==> config.mk <==
export PLATFORM = asap7
export DESIGN_NAME = eth_loopback_line_splitter_core
export DESIGN_NICKNAME = d
export VERILOG_FILES = /design/src/rtl/eth_loopback_line_splitter_core.sv
export SDC_FILE = /design/constraint.sdc
export NUM_CORES = 1
export LEC_CHECK = 0
export BUFFER_PORTS_ARGS = -buffer_cell BUFx2_ASAP7_75t_R
export CAP_MARGIN = 20
export CORE_ASPECT_RATIO = 0.8
export CORE_MARGIN = 1
export CORE_UTILIZATION = 58
export CORNER = BC
export DETAILED_ROUTE_END_ITERATION = 8
export GPL_TIMING_DRIVEN = 0
export HOLD_SLACK_MARGIN = 8.0
export PLACE_DENSITY = 0.83
export RECOVER_POWER = 25
export SLEW_MARGIN = 20
export SYNTH_ARGS = -nofsm -noshare
export SYNTH_HDL_FRONTEND = slang
export SYNTH_SLANG_ARGS = --single-unit
==> constraint.sdc <==
# times in ps, capacitances in fF
create_clock -name clk -period 335 [get_ports clk]
set_clock_uncertainty 5 [all_clocks]
set_input_delay 16.75 -clock clk [delete_from_list [all_inputs] [get_ports clk]]
set_output_delay 16.75 -clock clk [all_outputs]
set_load 3 [all_outputs]
==> src/rtl/eth_loopback_line_splitter_core.sv <==
// eth_loopback_line_splitter_core: duplicates the XGMII word stream onto two Avalon-ST ports with per-port FIFO and frame-safe drop.
// Port B (monitor) exists only when LINE_SPLITTER_MONITOR_PORT_EN is defined.
module eth_loopback_line_splitter_port #(
  parameter int DEPTH = 4,
  parameter int CNT_W = 16
) (
  input  logic             clk,
  input  logic             reset_n,
  input  logic [71:0]      in_data,
  input  logic             in_valid,
  output logic [71:0]      data,
  output logic             valid,
  input  logic             ready,
  input  logic             cnt_clear,
  output logic [CNT_W-1:0] drop_cnt
);
  localparam int AW = $clog2(DEPTH);
  localparam logic [0:0] PASS = 1'b0;
  localparam logic [0:0] DROP = 1'b1;
  localparam logic [71:0] IDLE = {8'hFF, {8{8'h07}}};
  logic [71:0] mem [DEPTH];
  logic [AW:0] wp, rp;
  logic [0:0] state;
  logic full, push, pop, drop, idle;
  assign idle  = in_data == IDLE;
  assign full  = (wp[AW] != rp[AW]) && (wp[AW-1:0] == rp[AW-1:0]);
  assign valid = wp != rp;
  // leaving DROP requires an idle so a truncated frame is never emitted
  assign push  = in_valid && !full && (state == PASS || idle);
  assign drop  = in_valid && !push;
  assign pop   = ready && valid;
  assign data  = valid ? mem[rp[AW-1:0]] : '0;
  always_ff @(posedge clk or negedge reset_n)
    if (!reset_n) begin
      wp       <= '0;
      rp       <= '0;
      state    <= PASS;
      drop_cnt <= '0;
    end else begin
      if (push) wp <= wp + 1'b1;
      if (pop) rp <= rp + 1'b1;
      state    <= push ? PASS : drop ? DROP : state;
      drop_cnt <= cnt_clear ? '0 : (drop && !(&drop_cnt)) ? drop_cnt + 1'b1 : drop_cnt;
    end
  always_ff @(posedge clk)
    if (push) mem[wp[AW-1:0]] <= in_data;
endmodule

module eth_loopback_line_splitter_core #(
  parameter int DEPTH = 4,
  parameter int CNT_W = 16
) (
  input  logic             clk,
  input  logic             reset_n,
  input  logic [71:0]      in_data,
  input  logic             in_valid,
  output logic             in_ready,
  output logic [71:0]      a_data,
  output logic             a_valid,
  input  logic             a_ready,
  output logic [71:0]      b_data,
  output logic             b_valid,
  input  logic             b_ready,
  input  logic             cnt_clear,
  output logic [CNT_W-1:0] drop_cnt_a,
  output logic [CNT_W-1:0] drop_cnt_b
);
  always_ff @(posedge clk or negedge reset_n)
    if (!reset_n) in_ready <= 1'b0;
    else in_ready <= 1'b1;
  eth_loopback_line_splitter_port #(.DEPTH(DEPTH), .CNT_W(CNT_W)) u_a (
    .clk(clk), .reset_n(reset_n), .in_data(in_data), .in_valid(in_valid),
    .data(a_data), .valid(a_valid), .ready(a_ready),
    .cnt_clear(cnt_clear), .drop_cnt(drop_cnt_a)
  );
`ifdef LINE_SPLITTER_MONITOR_PORT_EN
  eth_loopback_line_splitter_port #(.DEPTH(DEPTH), .CNT_W(CNT_W)) u_b (
    .clk(clk), .reset_n(reset_n), .in_data(in_data), .in_valid(in_valid),
    .data(b_data), .valid(b_valid), .ready(b_ready),
    .cnt_clear(cnt_clear), .drop_cnt(drop_cnt_b)
  );
`else
  logic unused_b_ready;
  assign unused_b_ready = b_ready;
  assign b_data     = '0;
  assign b_valid    = 1'b0;
  assign drop_cnt_b = '0;
`endif
endmodule

==> impl_results.md, run 1 <==
- Initial Util: 59.1%
- Nets: 2506
- Clk buf depth: 3
- Crit path DAT: 285 ps
- CTS tree: built
- Power Density: 16800 nW/um2
- Slew Viols, Final: 0
- Warning count from the yosys run: 1
- Share of post-route cells with drive strength above 1: 45.6%
- Commonest non-fill, non-tap cell in the layout: BUFx2
- Reg clk slew, reported paths: 19 ps
- Drt total wl: 5.78 mm
- GPL Wtd Cong: 0.569
- DP Cell Count: 2154
- Die height: 19.3 um
- HP Class: in -> reg
- Setup crit end kind: primary output
- R2R Path End: u_a.mem[3][67]$_DFFE_PP_
- Total CTS buffers: 17
- R2R depth: 9
- Critical Path RT: 313 ps
- Post-synthesis cell type count: 32
- Die X: 23.6 um
- Avg WL per Cell: 2.25 um
- I/O Buffers: 166
- CP startpoint kind: flop
- Synth Cell Area: 217 um2
- Final Hold Fails: 0
- Post-CTS Setup Bufs: 0
- Gr usage total: 14.9%
- Wl on M2: 1.97 mm
- FF-to-FF setup slack: 31 ps
- Fin Setup TNS: 0 ps
- Non-filler instance count after layout: 2564
- Core area: 367 um2
- Syn-to-layout area delta: 25.3%
- Commonest cells after routing, fill and taps aside: BUFx2 (751), DFFHQNx1 (288), NAND2x1 (224)
- Hold Crit Endpoint: u_a.mem[3][64]$_DFFE_PP_
- Final instance area: 272 um2
- Fin Hold WS: 10.1 ps
- Routed Antenna Nets: 0
- R2r startpoint: u_a.wp[1]$_DFFE_PN0P_
- Number of max-cap violations: 0
- Leak: 181 nW
- RSZ-0062 raised after global routing: false
- Hold depth: 6
- Post-synth top flop: DFFHQNx1
- Setup Viol. Count Final: 0
- Final worst setup slack: 28.3 ps
- Slew margin rel.: 75.2%
- Final min period: 307 ps
- Final core utilization: 74.1%
- DRC errors left: 0
- VDD IR-drop max: 10.7 mV
- DP Area: 238 um2
- H-tree depth: 1
- Slew @ Worst Pin: 79.5 ps
- WS Path Type: reg -> out
- Vias: 18400
- Sequential fraction of the synthesis area: 42.9%
- Routed M3 length: 2.69 mm
- Status: complete, no violations
- Final period util: 91.5%
- Syn_area_per_cell: 0.124 um2
- Vias in the first global route: 16600
- Root Driver: BUFx8
- Ant diodes: 0
- Worst-skew pair later-pin latency: 66 ps
- I/O Pins: 257
- Vias per cell: 7.16
- First-pass GRT wire length: 8.72 mm
- Row count: 63
- GRT overflow: 0
- Largest net degree at the start of global routing: 27
- Dpl ws: 45.6 ps
- Synth async-reset ratio: 7.69%
- Mapped Cells: 1750
- Detailed Place HPWL: 3.72 mm
- HP Start: in_data[64]
- Pwr Total: 4.58 mW
- M4 routed WL: 914 um
- TritonRoute pass-1 iters: 4
- #FFs+latches synth: 312
- Die area: 456 um2
- Largest fanout on the critical path: 10
- Max Clock Freq: 3260 MHz
- Clock Sink Count: 312
- DR iter-0 viols: 380
how the worst max path moves through the flow:
| stage | startpoint | to | cells past startpoint |
|---|---|---|---|
| 3_5_place_dp | in_data[44] | u_a.mem[1][69]$_DFFE_PP_ | 10 |
| 3_3_place_gp | in_data[44] | u_a.mem[1][59]$_DFFE_PP_ | 10 |
| 5_1_grt | u_a.wp[1]$_DFFE_PN0P_ | a_data[53] | 7 |
| 2_1_floorplan | u_a.drop_cnt[2]$_DFFE_PN0P_ | u_a.drop_cnt[2]$_DFFE_PN0P_ | 10 |
| 6_report | u_a.wp[1]$_DFFE_PN0P_ | a_data[53] | 7 |
| 4_1_cts | u_a.wp[1]$_DFFE_PN0P_ | a_data[53] | 7 |
layer usage:
layer	GRT usage (%)	vias to the layer above	share of wire, %
M7	0	-	0
M3	29.5	1625	47
M6	0	0	0
M4	4.57	224	16
M5	2.95	2	3.6
M2	35.5	9562	34
M1	-	6943	-
final cells by class:
class	instances	area [um2]
multi-input combinational	1041	99.5
fill	1867	95.3
sequential	312	93.1
timing repair buffer	547	39.9
buffer	220	16.5
inverter	175	7.65
clock buffer	23	6.14
tie	114	4.99
tap	126	3.67
clock inverter	6	0.627
cell usage after synthesis, types with 2 or more instances:
cell type | count | area share (%)
INVx1 | 175 | 3.5
BUFx2 | 188 | 6.3
OA21x2 | 145 | 6.8
DFFHQNx1 | 288 | 39
AND5x1 | 3 | 0.16
DFFASRHQNx1 | 24 | 4.2
AND4x1 | 10 | 0.47
AND3x1 | 82 | 3.3
OAI21x1 | 6 | 0.32
OR5x1 | 6 | 0.32
BUFx6f | 2 | 0.13
OR2x2 | 5 | 0.20
NAND2x1 | 224 | 9.0
AND2x2 | 4 | 0.16
OR4x1 | 10 | 0.47
AOI211x1 | 2 | 0.16
BUFx3 | 28 | 1.1
AO21x1 | 222 | 8.9
XNOR2x2 | 9 | 0.66
NOR2x1 | 148 | 6.0
OR3x1 | 7 | 0.28
OA211x2 | 148 | 7.9
AOI21x1 | 5 | 0.27
critical path, stage by stage, from the launching register on:
cell         delay (ps)
DFFASRHQNx1          55
XNOR2x2              30
AND2x2               16
NAND2x1              12
BUFx2                29
BUFx2                32
OA21x2               21
BUFx2                17
repair_timing:
item,CTS,global route
hold buffers,381,0
endpoints found under the hold margin,334,0
resized for setup,0,0
sequential cells by signal, summed over array words and instances, names as in the netlist:
register	cells
u_a.wp	3
u_a.state	1
u_a.rp	3
in_ready	1
u_a.mem	288
u_a.drop_cnt	16
cells by family (layout without fill, tap and decap cells):
| family | count (synthesis) | count (layout) | share of synthesized area [%] |
|---|---|---|---|
| compound gates | 530 | 530 | 24.6 |
| xor+xnor | 10 | 10 | 0.738 |
| buf+inv | 395 | 971 | 11.3 |
| flops | 312 | 312 | 42.9 |
| other cells | 2 | 114 | 0.0403 |
| simple gates | 501 | 501 | 20.5 |
where the power goes:
part / internal, mW / total, mW / switching, mW
sequential: 1.37 / 1.38 / 0.00727
combinational: 1.04 / 2.16 / 1.12
clock: 0.528 / 1.04 / 0.514
total: 2.95 / 4.58 / 1.64
No activity file was read; power rests on OpenSTA's default activity.
==> run 2: changes to the inputs <==
Settings changed: BUFFER_PORTS_ARGS -buffer_cell BUFx2_ASAP7_75t_R to not set, CORE_UTILIZATION 58 to 60, DONT_BUFFER_PORTS set to 1, PLACE_DENSITY 0.83 to 0.79.
==> impl_results.md, run 2 (synthesis gave the netlist of run 1 again) <==
- Status: complete, no violations
- Die area: 443 um2 (-3.0%)
- Gr usage total: 15.4% (+0.47 points)
- Final min period: 302 ps (-4.71 ps)
- TritonRoute pass-1 iters: 7 (+3)
- Die height: 19.0 um (-1.5%)
- Routed Antenna Nets: 0 (unchanged)
- CTS tree: built
- Drt total wl: 6.17 mm (+6.7%)
- Core area: 355 um2 (-3.3%)
- Reg clk slew, reported paths: 12 ps (-8 ps)
- Syn-to-layout area delta: 27.3%
- GRT overflow: 0 (unchanged)
- Clock Sink Count: 312 (unchanged)
- Total CTS buffers: 36 (+19)
- I/O Pins: 257 (unchanged)
- Share of post-route cells with drive strength above 1: 47.1% (+1.5 points)
- Final instance area: 277 um2 (+1.7%)
- Non-filler instance count after layout: 2633 (+2.7%)
- RSZ-0062 raised after global routing: false
- Critical Path RT: 391 ps (+78 ps)
- DRC errors left: 0 (unchanged)
- Crit path largest cell delay: 54 ps (about the same)
- WS Path Type: reg -> reg
- Pwr Total: 4.38 mW (-4.5%)
- Vias: 19100 (+4.1%)
- Avg WL per Cell: 2.34 um (+3.9%)
- Crit-path most repeated cell: BUFx2
- Worst-skew pair later-pin latency: 70 ps (+5 ps)
- Vias in the first global route: 16100 (-2.8%)
- Slew margin rel.: 76.8% (+1.7 points)
- Crit path max-delay family: buffers and inverters
- Final core utilization: 77.9% (+3.8 points)
- R2R depth: 9 (unchanged)
- Nets: 2566 (+2.4%)
- Commonest cells after routing, fill and taps aside: BUFx2 (800), DFFHQNx1 (288), NAND2x1 (224)
- Power Density: 15800 nW/um2 (-6.0%)
- CP bufs+invs: 4 (+1)
- Setup crit end kind: flop
- Post-CTS Setup Bufs: 0 (unchanged)
- Largest fanout on the critical path: 10 (unchanged)
- CP startpoint kind: flop
- DP Cell Count: 1986 (-7.8%)
- Ant diodes: 0 (unchanged)
- Resize count post-CTS: 0 (unchanged)
- Number of flip-flops under the largest register name: 288 (unchanged)
- Slew Viols, Final: 0 (unchanged)
- Detailed Place HPWL: 3.60 mm (-3.1%)
- H-tree depth: 2 (+1)
- Final worst setup slack: 33.0 ps (+4.71 ps)
- Vias per cell: 7.26 (+1.4%)
- Final period util: 90.1% (-1.4 points)
- Fin Setup TNS: 0 ps (unchanged)
- Hold depth: 6 (unchanged)
- First-pass GRT wire length: 8.63 mm (-1.0%)
- Max Clock Freq: 3310 MHz (+1.6%)
- Crit path depth: 9 (+2)
- GPL Wtd Cong: 0.575 (+1.1%)
- Crit path DAT: 358 ps (+73 ps)
- I/O Buffers: 0 (-100%)
- Number of max-cap violations: 0 (unchanged)
- Commonest non-fill, non-tap cell in the layout: BUFx2
- Fin Hold WS: 10.8 ps (+0.708 ps)
- CP cell instances: XNOR2x2 > AND2x2 > NAND2x1 > AND5x1 > BUFx2 > BUFx2 > BUFx2 > AO21x1 > BUFx2
- Row count: 62 (-1.6%)
- Dpl ws: 50.4 ps (+4.82 ps)
- Initial Util: 61.1% (+2.0 points)
- VDD IR-drop max: 7.32 mV (-31%)
- Setup Viol. Count Final: 0 (unchanged)
- Root Driver: BUFx4
- Slew @ Worst Pin: 74.2 ps (-5.33 ps)
- DR iter-0 viols: 309 (-19%)
- Die X: 23.3 um (-1.5%)
- Worst path slowest cell: DFFASRHQNx1
- Clk buf depth: 3 (unchanged)
- Largest net degree at the start of global routing: 16 (-41%)
- HP Class: in -> reg
- Final Hold Fails: 0 (unchanged)
- DP Area: 226 um2 (-5.1%)
- Leak: 187 nW (+3.2%)
-- run 2: per-layer routing --
layer	vias to the layer above	part of all wire [%]	routed length, um	track usage [%]
M1	7074	-	-	-
M4	298	17	1060	6.17
M7	-	0	0	0
M6	0	0	0	0
M5	0	4.0	244	3.69
M3	1887	47	2880	29.8
M2	9855	32	1980	35.7
-- run 2: layout make-up --
type | count | area, um2
clock inverter | 1 | 0.102
buffer | 220 | 16.5
tap | 124 | 3.62
tie | 114 | 4.99
inverter | 175 | 7.65
clock buffer | 58 | 8.19
multi-input combinational | 1041 | 99.5
sequential | 312 | 93.1
timing repair buffer | 588 | 42.9
fill | 1625 | 78.7
-- run 2: repair_timing --
action | in CTS | in global routing
hold buffers | 411 | 177
endpoints found under the setup margin | 0 | 0
endpoints found under the hold margin | 335 | 202
-- run 2: path summary, 6_finish.rpt --
path	startpoint	end	slack, ps
worst min-delay path	in_data[30]	u_a.mem[3][30]$_DFFE_PP_	11
worst max-delay path	u_a.wp[1]$_DFFE_PN0P_	u_a.mem[3][26]$_DFFE_PP_	33
worst max register to register	u_a.wp[1]$_DFFE_PN0P_	u_a.mem[3][26]$_DFFE_PP_	33
min in group asynchronous	reset_n	u_a.drop_cnt[11]$_DFFE_PN0P_	20
worst min register to register	u_a.mem[2][9]$_DFFE_PP_	u_a.mem[2][9]$_DFFE_PP_	40
max in group asynchronous	reset_n	u_a.wp[0]$_DFFE_PN0P_	258
-- run 2: power breakdown --
group | leakage [nW] | switching (mW) | internal [mW]
Clock | 6.83 | 0.509 | 0.594
Sequential | 41.2 | 0.00676 | 1.38
Combinational | 139 | 1.05 | 0.834
-- run 2: tightest hold or removal path: cells and delay by family --
family,cells,cell delay [ps]
buffers and inverters,5,62
AO/OA/AOI/OAI,1,16
==> run 3: changes to the inputs <==
Clock period 335 ps to 360 ps, I/O delays scaled along.
==> impl_results.md, run 3 (synthesis gave the netlist of run 1 again) <==
- Status: complete, no violations
- Worst path slowest cell: DFFASRHQNx1
- GRT overflow: 0 (unchanged)
- Largest net degree at the start of global routing: 25 (+9)
- Final period util: 84.1% (-6.0 points)
- Worst-skew pair later-pin latency: 70 ps (about the same)
- Critical Path RT: 417 ps (+25 ps)
- DR iter-0 viols: 337 (+9.1%)
- Core area: 355 um2 (unchanged)
- First-pass GRT wire length: 8.64 mm (+0.10%)
- H-tree depth: 2 (unchanged)
- Number of max-cap violations: 0 (unchanged)
- DP Cell Count: 1986 (unchanged)
- Total CTS buffers: 36 (unchanged)
- Largest fanout on the critical path: 10 (unchanged)
- Commonest cells after routing, fill and taps aside: BUFx2 (788), DFFHQNx1 (288), NAND2x1 (224)
- Power Density: 14800 nW/um2 (-6.8%)
- Max Clock Freq: 3300 MHz (-0.28%)
- Beginning of the critical path: u_a.wp[0]$_DFFE_PN0P_
- Die area: 443 um2 (unchanged)
- Ant diodes: 0 (unchanged)
- Setup crit end kind: flop
- Setup Viol. Count Final: 0 (unchanged)
- HP Start: in_data[27]
- Slew Viols, Final: 0 (unchanged)
- I/O Pins: 257 (unchanged)
- Crit path max-delay family: buffers and inverters
- Gr usage total: 15.4% (+0.026 points)
- Vias: 18900 (-0.94%)
- Final min period: 303 ps (+0.847 ps)
- CP cell instances: XNOR2x2 > AND2x2 > NAND2x1 > AND5x1 > BUFx2 > BUFx2 > BUFx2 > AO21x1 > BUFx2
- HP Class: in -> reg
- Vias per cell: 7.22 (-0.48%)
- DRC errors left: 0 (unchanged)
- Crit path DAT: 360 ps (about the same)
- WS Path Type: reg -> reg
- Nets: 2554 (-0.47%)
- Drt total wl: 6.15 mm (-0.23%)
- CP bufs+invs: 4 (unchanged)
- CP startpoint kind: flop
- Slew @ Worst Pin: 78.7 ps (+4.55 ps)
- Routed Antenna Nets: 0 (unchanged)
- Non-filler instance count after layout: 2621 (-0.46%)
- Slew margin rel.: 75.4% (-1.4 points)
- Commonest non-fill, non-tap cell in the layout: BUFx2
- I/O Buffers: 0 (unchanged)
- TritonRoute pass-1 iters: 4 (-3)
- Clock Sink Count: 312 (unchanged)
- CTS tree: built
- Die height: 19.0 um (unchanged)
- Reg clk slew, reported paths: 12 ps (about the same)
- Final instance area: 276 um2 (-0.32%)
- Die X: 23.3 um (unchanged)
- Final Hold Fails: 0 (unchanged)
- Row count: 62 (unchanged)
- Leak: 187 nW (-0.25%)
- R2r startpoint: u_a.wp[0]$_DFFE_PN0P_
- Share of post-route cells with drive strength above 1: 46.9% (-0.25 points)
- Initial Util: 61.1% (unchanged)
- Number of flip-flops under the largest register name: 288 (unchanged)
- Crit-path most repeated cell: BUFx2
- Root Driver: BUFx4
- Detailed Place HPWL: 3.60 mm (unchanged)
- DP Area: 226 um2 (unchanged)
- Clk buf depth: 3 (unchanged)
- Crit path largest cell delay: 54 ps (about the same)
- Vias in the first global route: 16200 (+0.14%)
- Fin Setup TNS: 0 ps (unchanged)
- Syn-to-layout area delta: 26.9%
- VDD IR-drop max: 6.79 mV (-7.2%)
- Avg WL per Cell: 2.35 um (+0.23%)
- GPL Wtd Cong: 0.575 (unchanged)
- RSZ-0062 raised after global routing: false
## run 3: metrics by stage
stage | power [mW] | worst slack (ps) | hold WS, ps | utilization [%]
floorplan | 2.73 | 88.3 | -3.90 | -
global placement | 2.93 | 78.2 | -3.43 | 63.5
detailed placement | 2.93 | 75.4 | -3.37 | 63.5
CTS | 4.00 | 59.6 | -56.4 | 74.3
global route | 4.14 | 50.3 | 8.31 | 77.6
finish | 4.07 | 57.2 | 10.5 | 77.6
## run 3: where the power goes
| group | total [mW] | switching (mW) | internal (mW) | leakage (nW) |
|---|---|---|---|---|
| Sequential | 1.29 | 0.00639 | 1.28 | 41.2 |
| Combinational | 1.75 | 0.978 | 0.774 | 139 |
| Clock | 1.02 | 0.472 | 0.553 | 6.83 |
| Total | 4.07 | 1.46 | 2.61 | 187 |
## run 3: path summary, 6_finish.rpt
| path | end | slack [ps] | depth (start not counted) |
|---|---|---|---|
| max in group asynchronous | u_a.rp[1]$_DFFE_PN0P_ | 318 | 6 |
| setup / recovery | u_a.mem[3][26]$_DFFE_PP_ | 57 | 9 |
| hold reg to reg | u_a.mem[2][8]$_DFFE_PP_ | 40 | 2 |
| min in group asynchronous | in_ready$_DFF_PN0_ | 12 | 6 |
| setup reg to reg | u_a.mem[3][26]$_DFFE_PP_ | 57 | 9 |
| hold / removal | u_a.mem[0][27]$_DFFE_PP_ | 10 | 6 |
## run 3: routing by layer
layer  up-vias  global-route usage, %  wire length (um)
M7           -                      0                 0
M6           0                      0                 2
M5           2                   3.82               244
M4         266                   6.57              1080
M3        1824                   29.8              2870
M2        9793                   35.5              1950
M1        7050                      -                 -
## run 3: worst reg2reg max path, stage by stage, from the launching register on
cell	delay, ps
DFFASRHQNx1	54
XNOR2x2	29
AND2x2	17
NAND2x1	26
AND5x1	33
BUFx2	28
BUFx2	35
BUFx2	31
AO21x1	21
BUFx2	14
## run 3: timing repair
| action | 4_1_cts | 5_1_grt |
|---|---|---|
| setup buffers | 0 | 0 |
| gates resized for setup | 0 | 0 |
| hold buffers | 411 | 165 |
| endpoints found under the hold margin | 335 | 198 |
## run 3: final cells by class
cell class	count	area (um2)
Fill cell	1619	79.5
Timing Repair Buffer	576	42.0
Clock inverter	1	0.102
Clock buffer	58	8.19
Tap cell	124	3.62
Tie cell	114	4.99
Sequential cell	312	93.1
Multi-Input combinational cell	1041	99.5
Buffer	220	16.5
Inverter	175	7.65
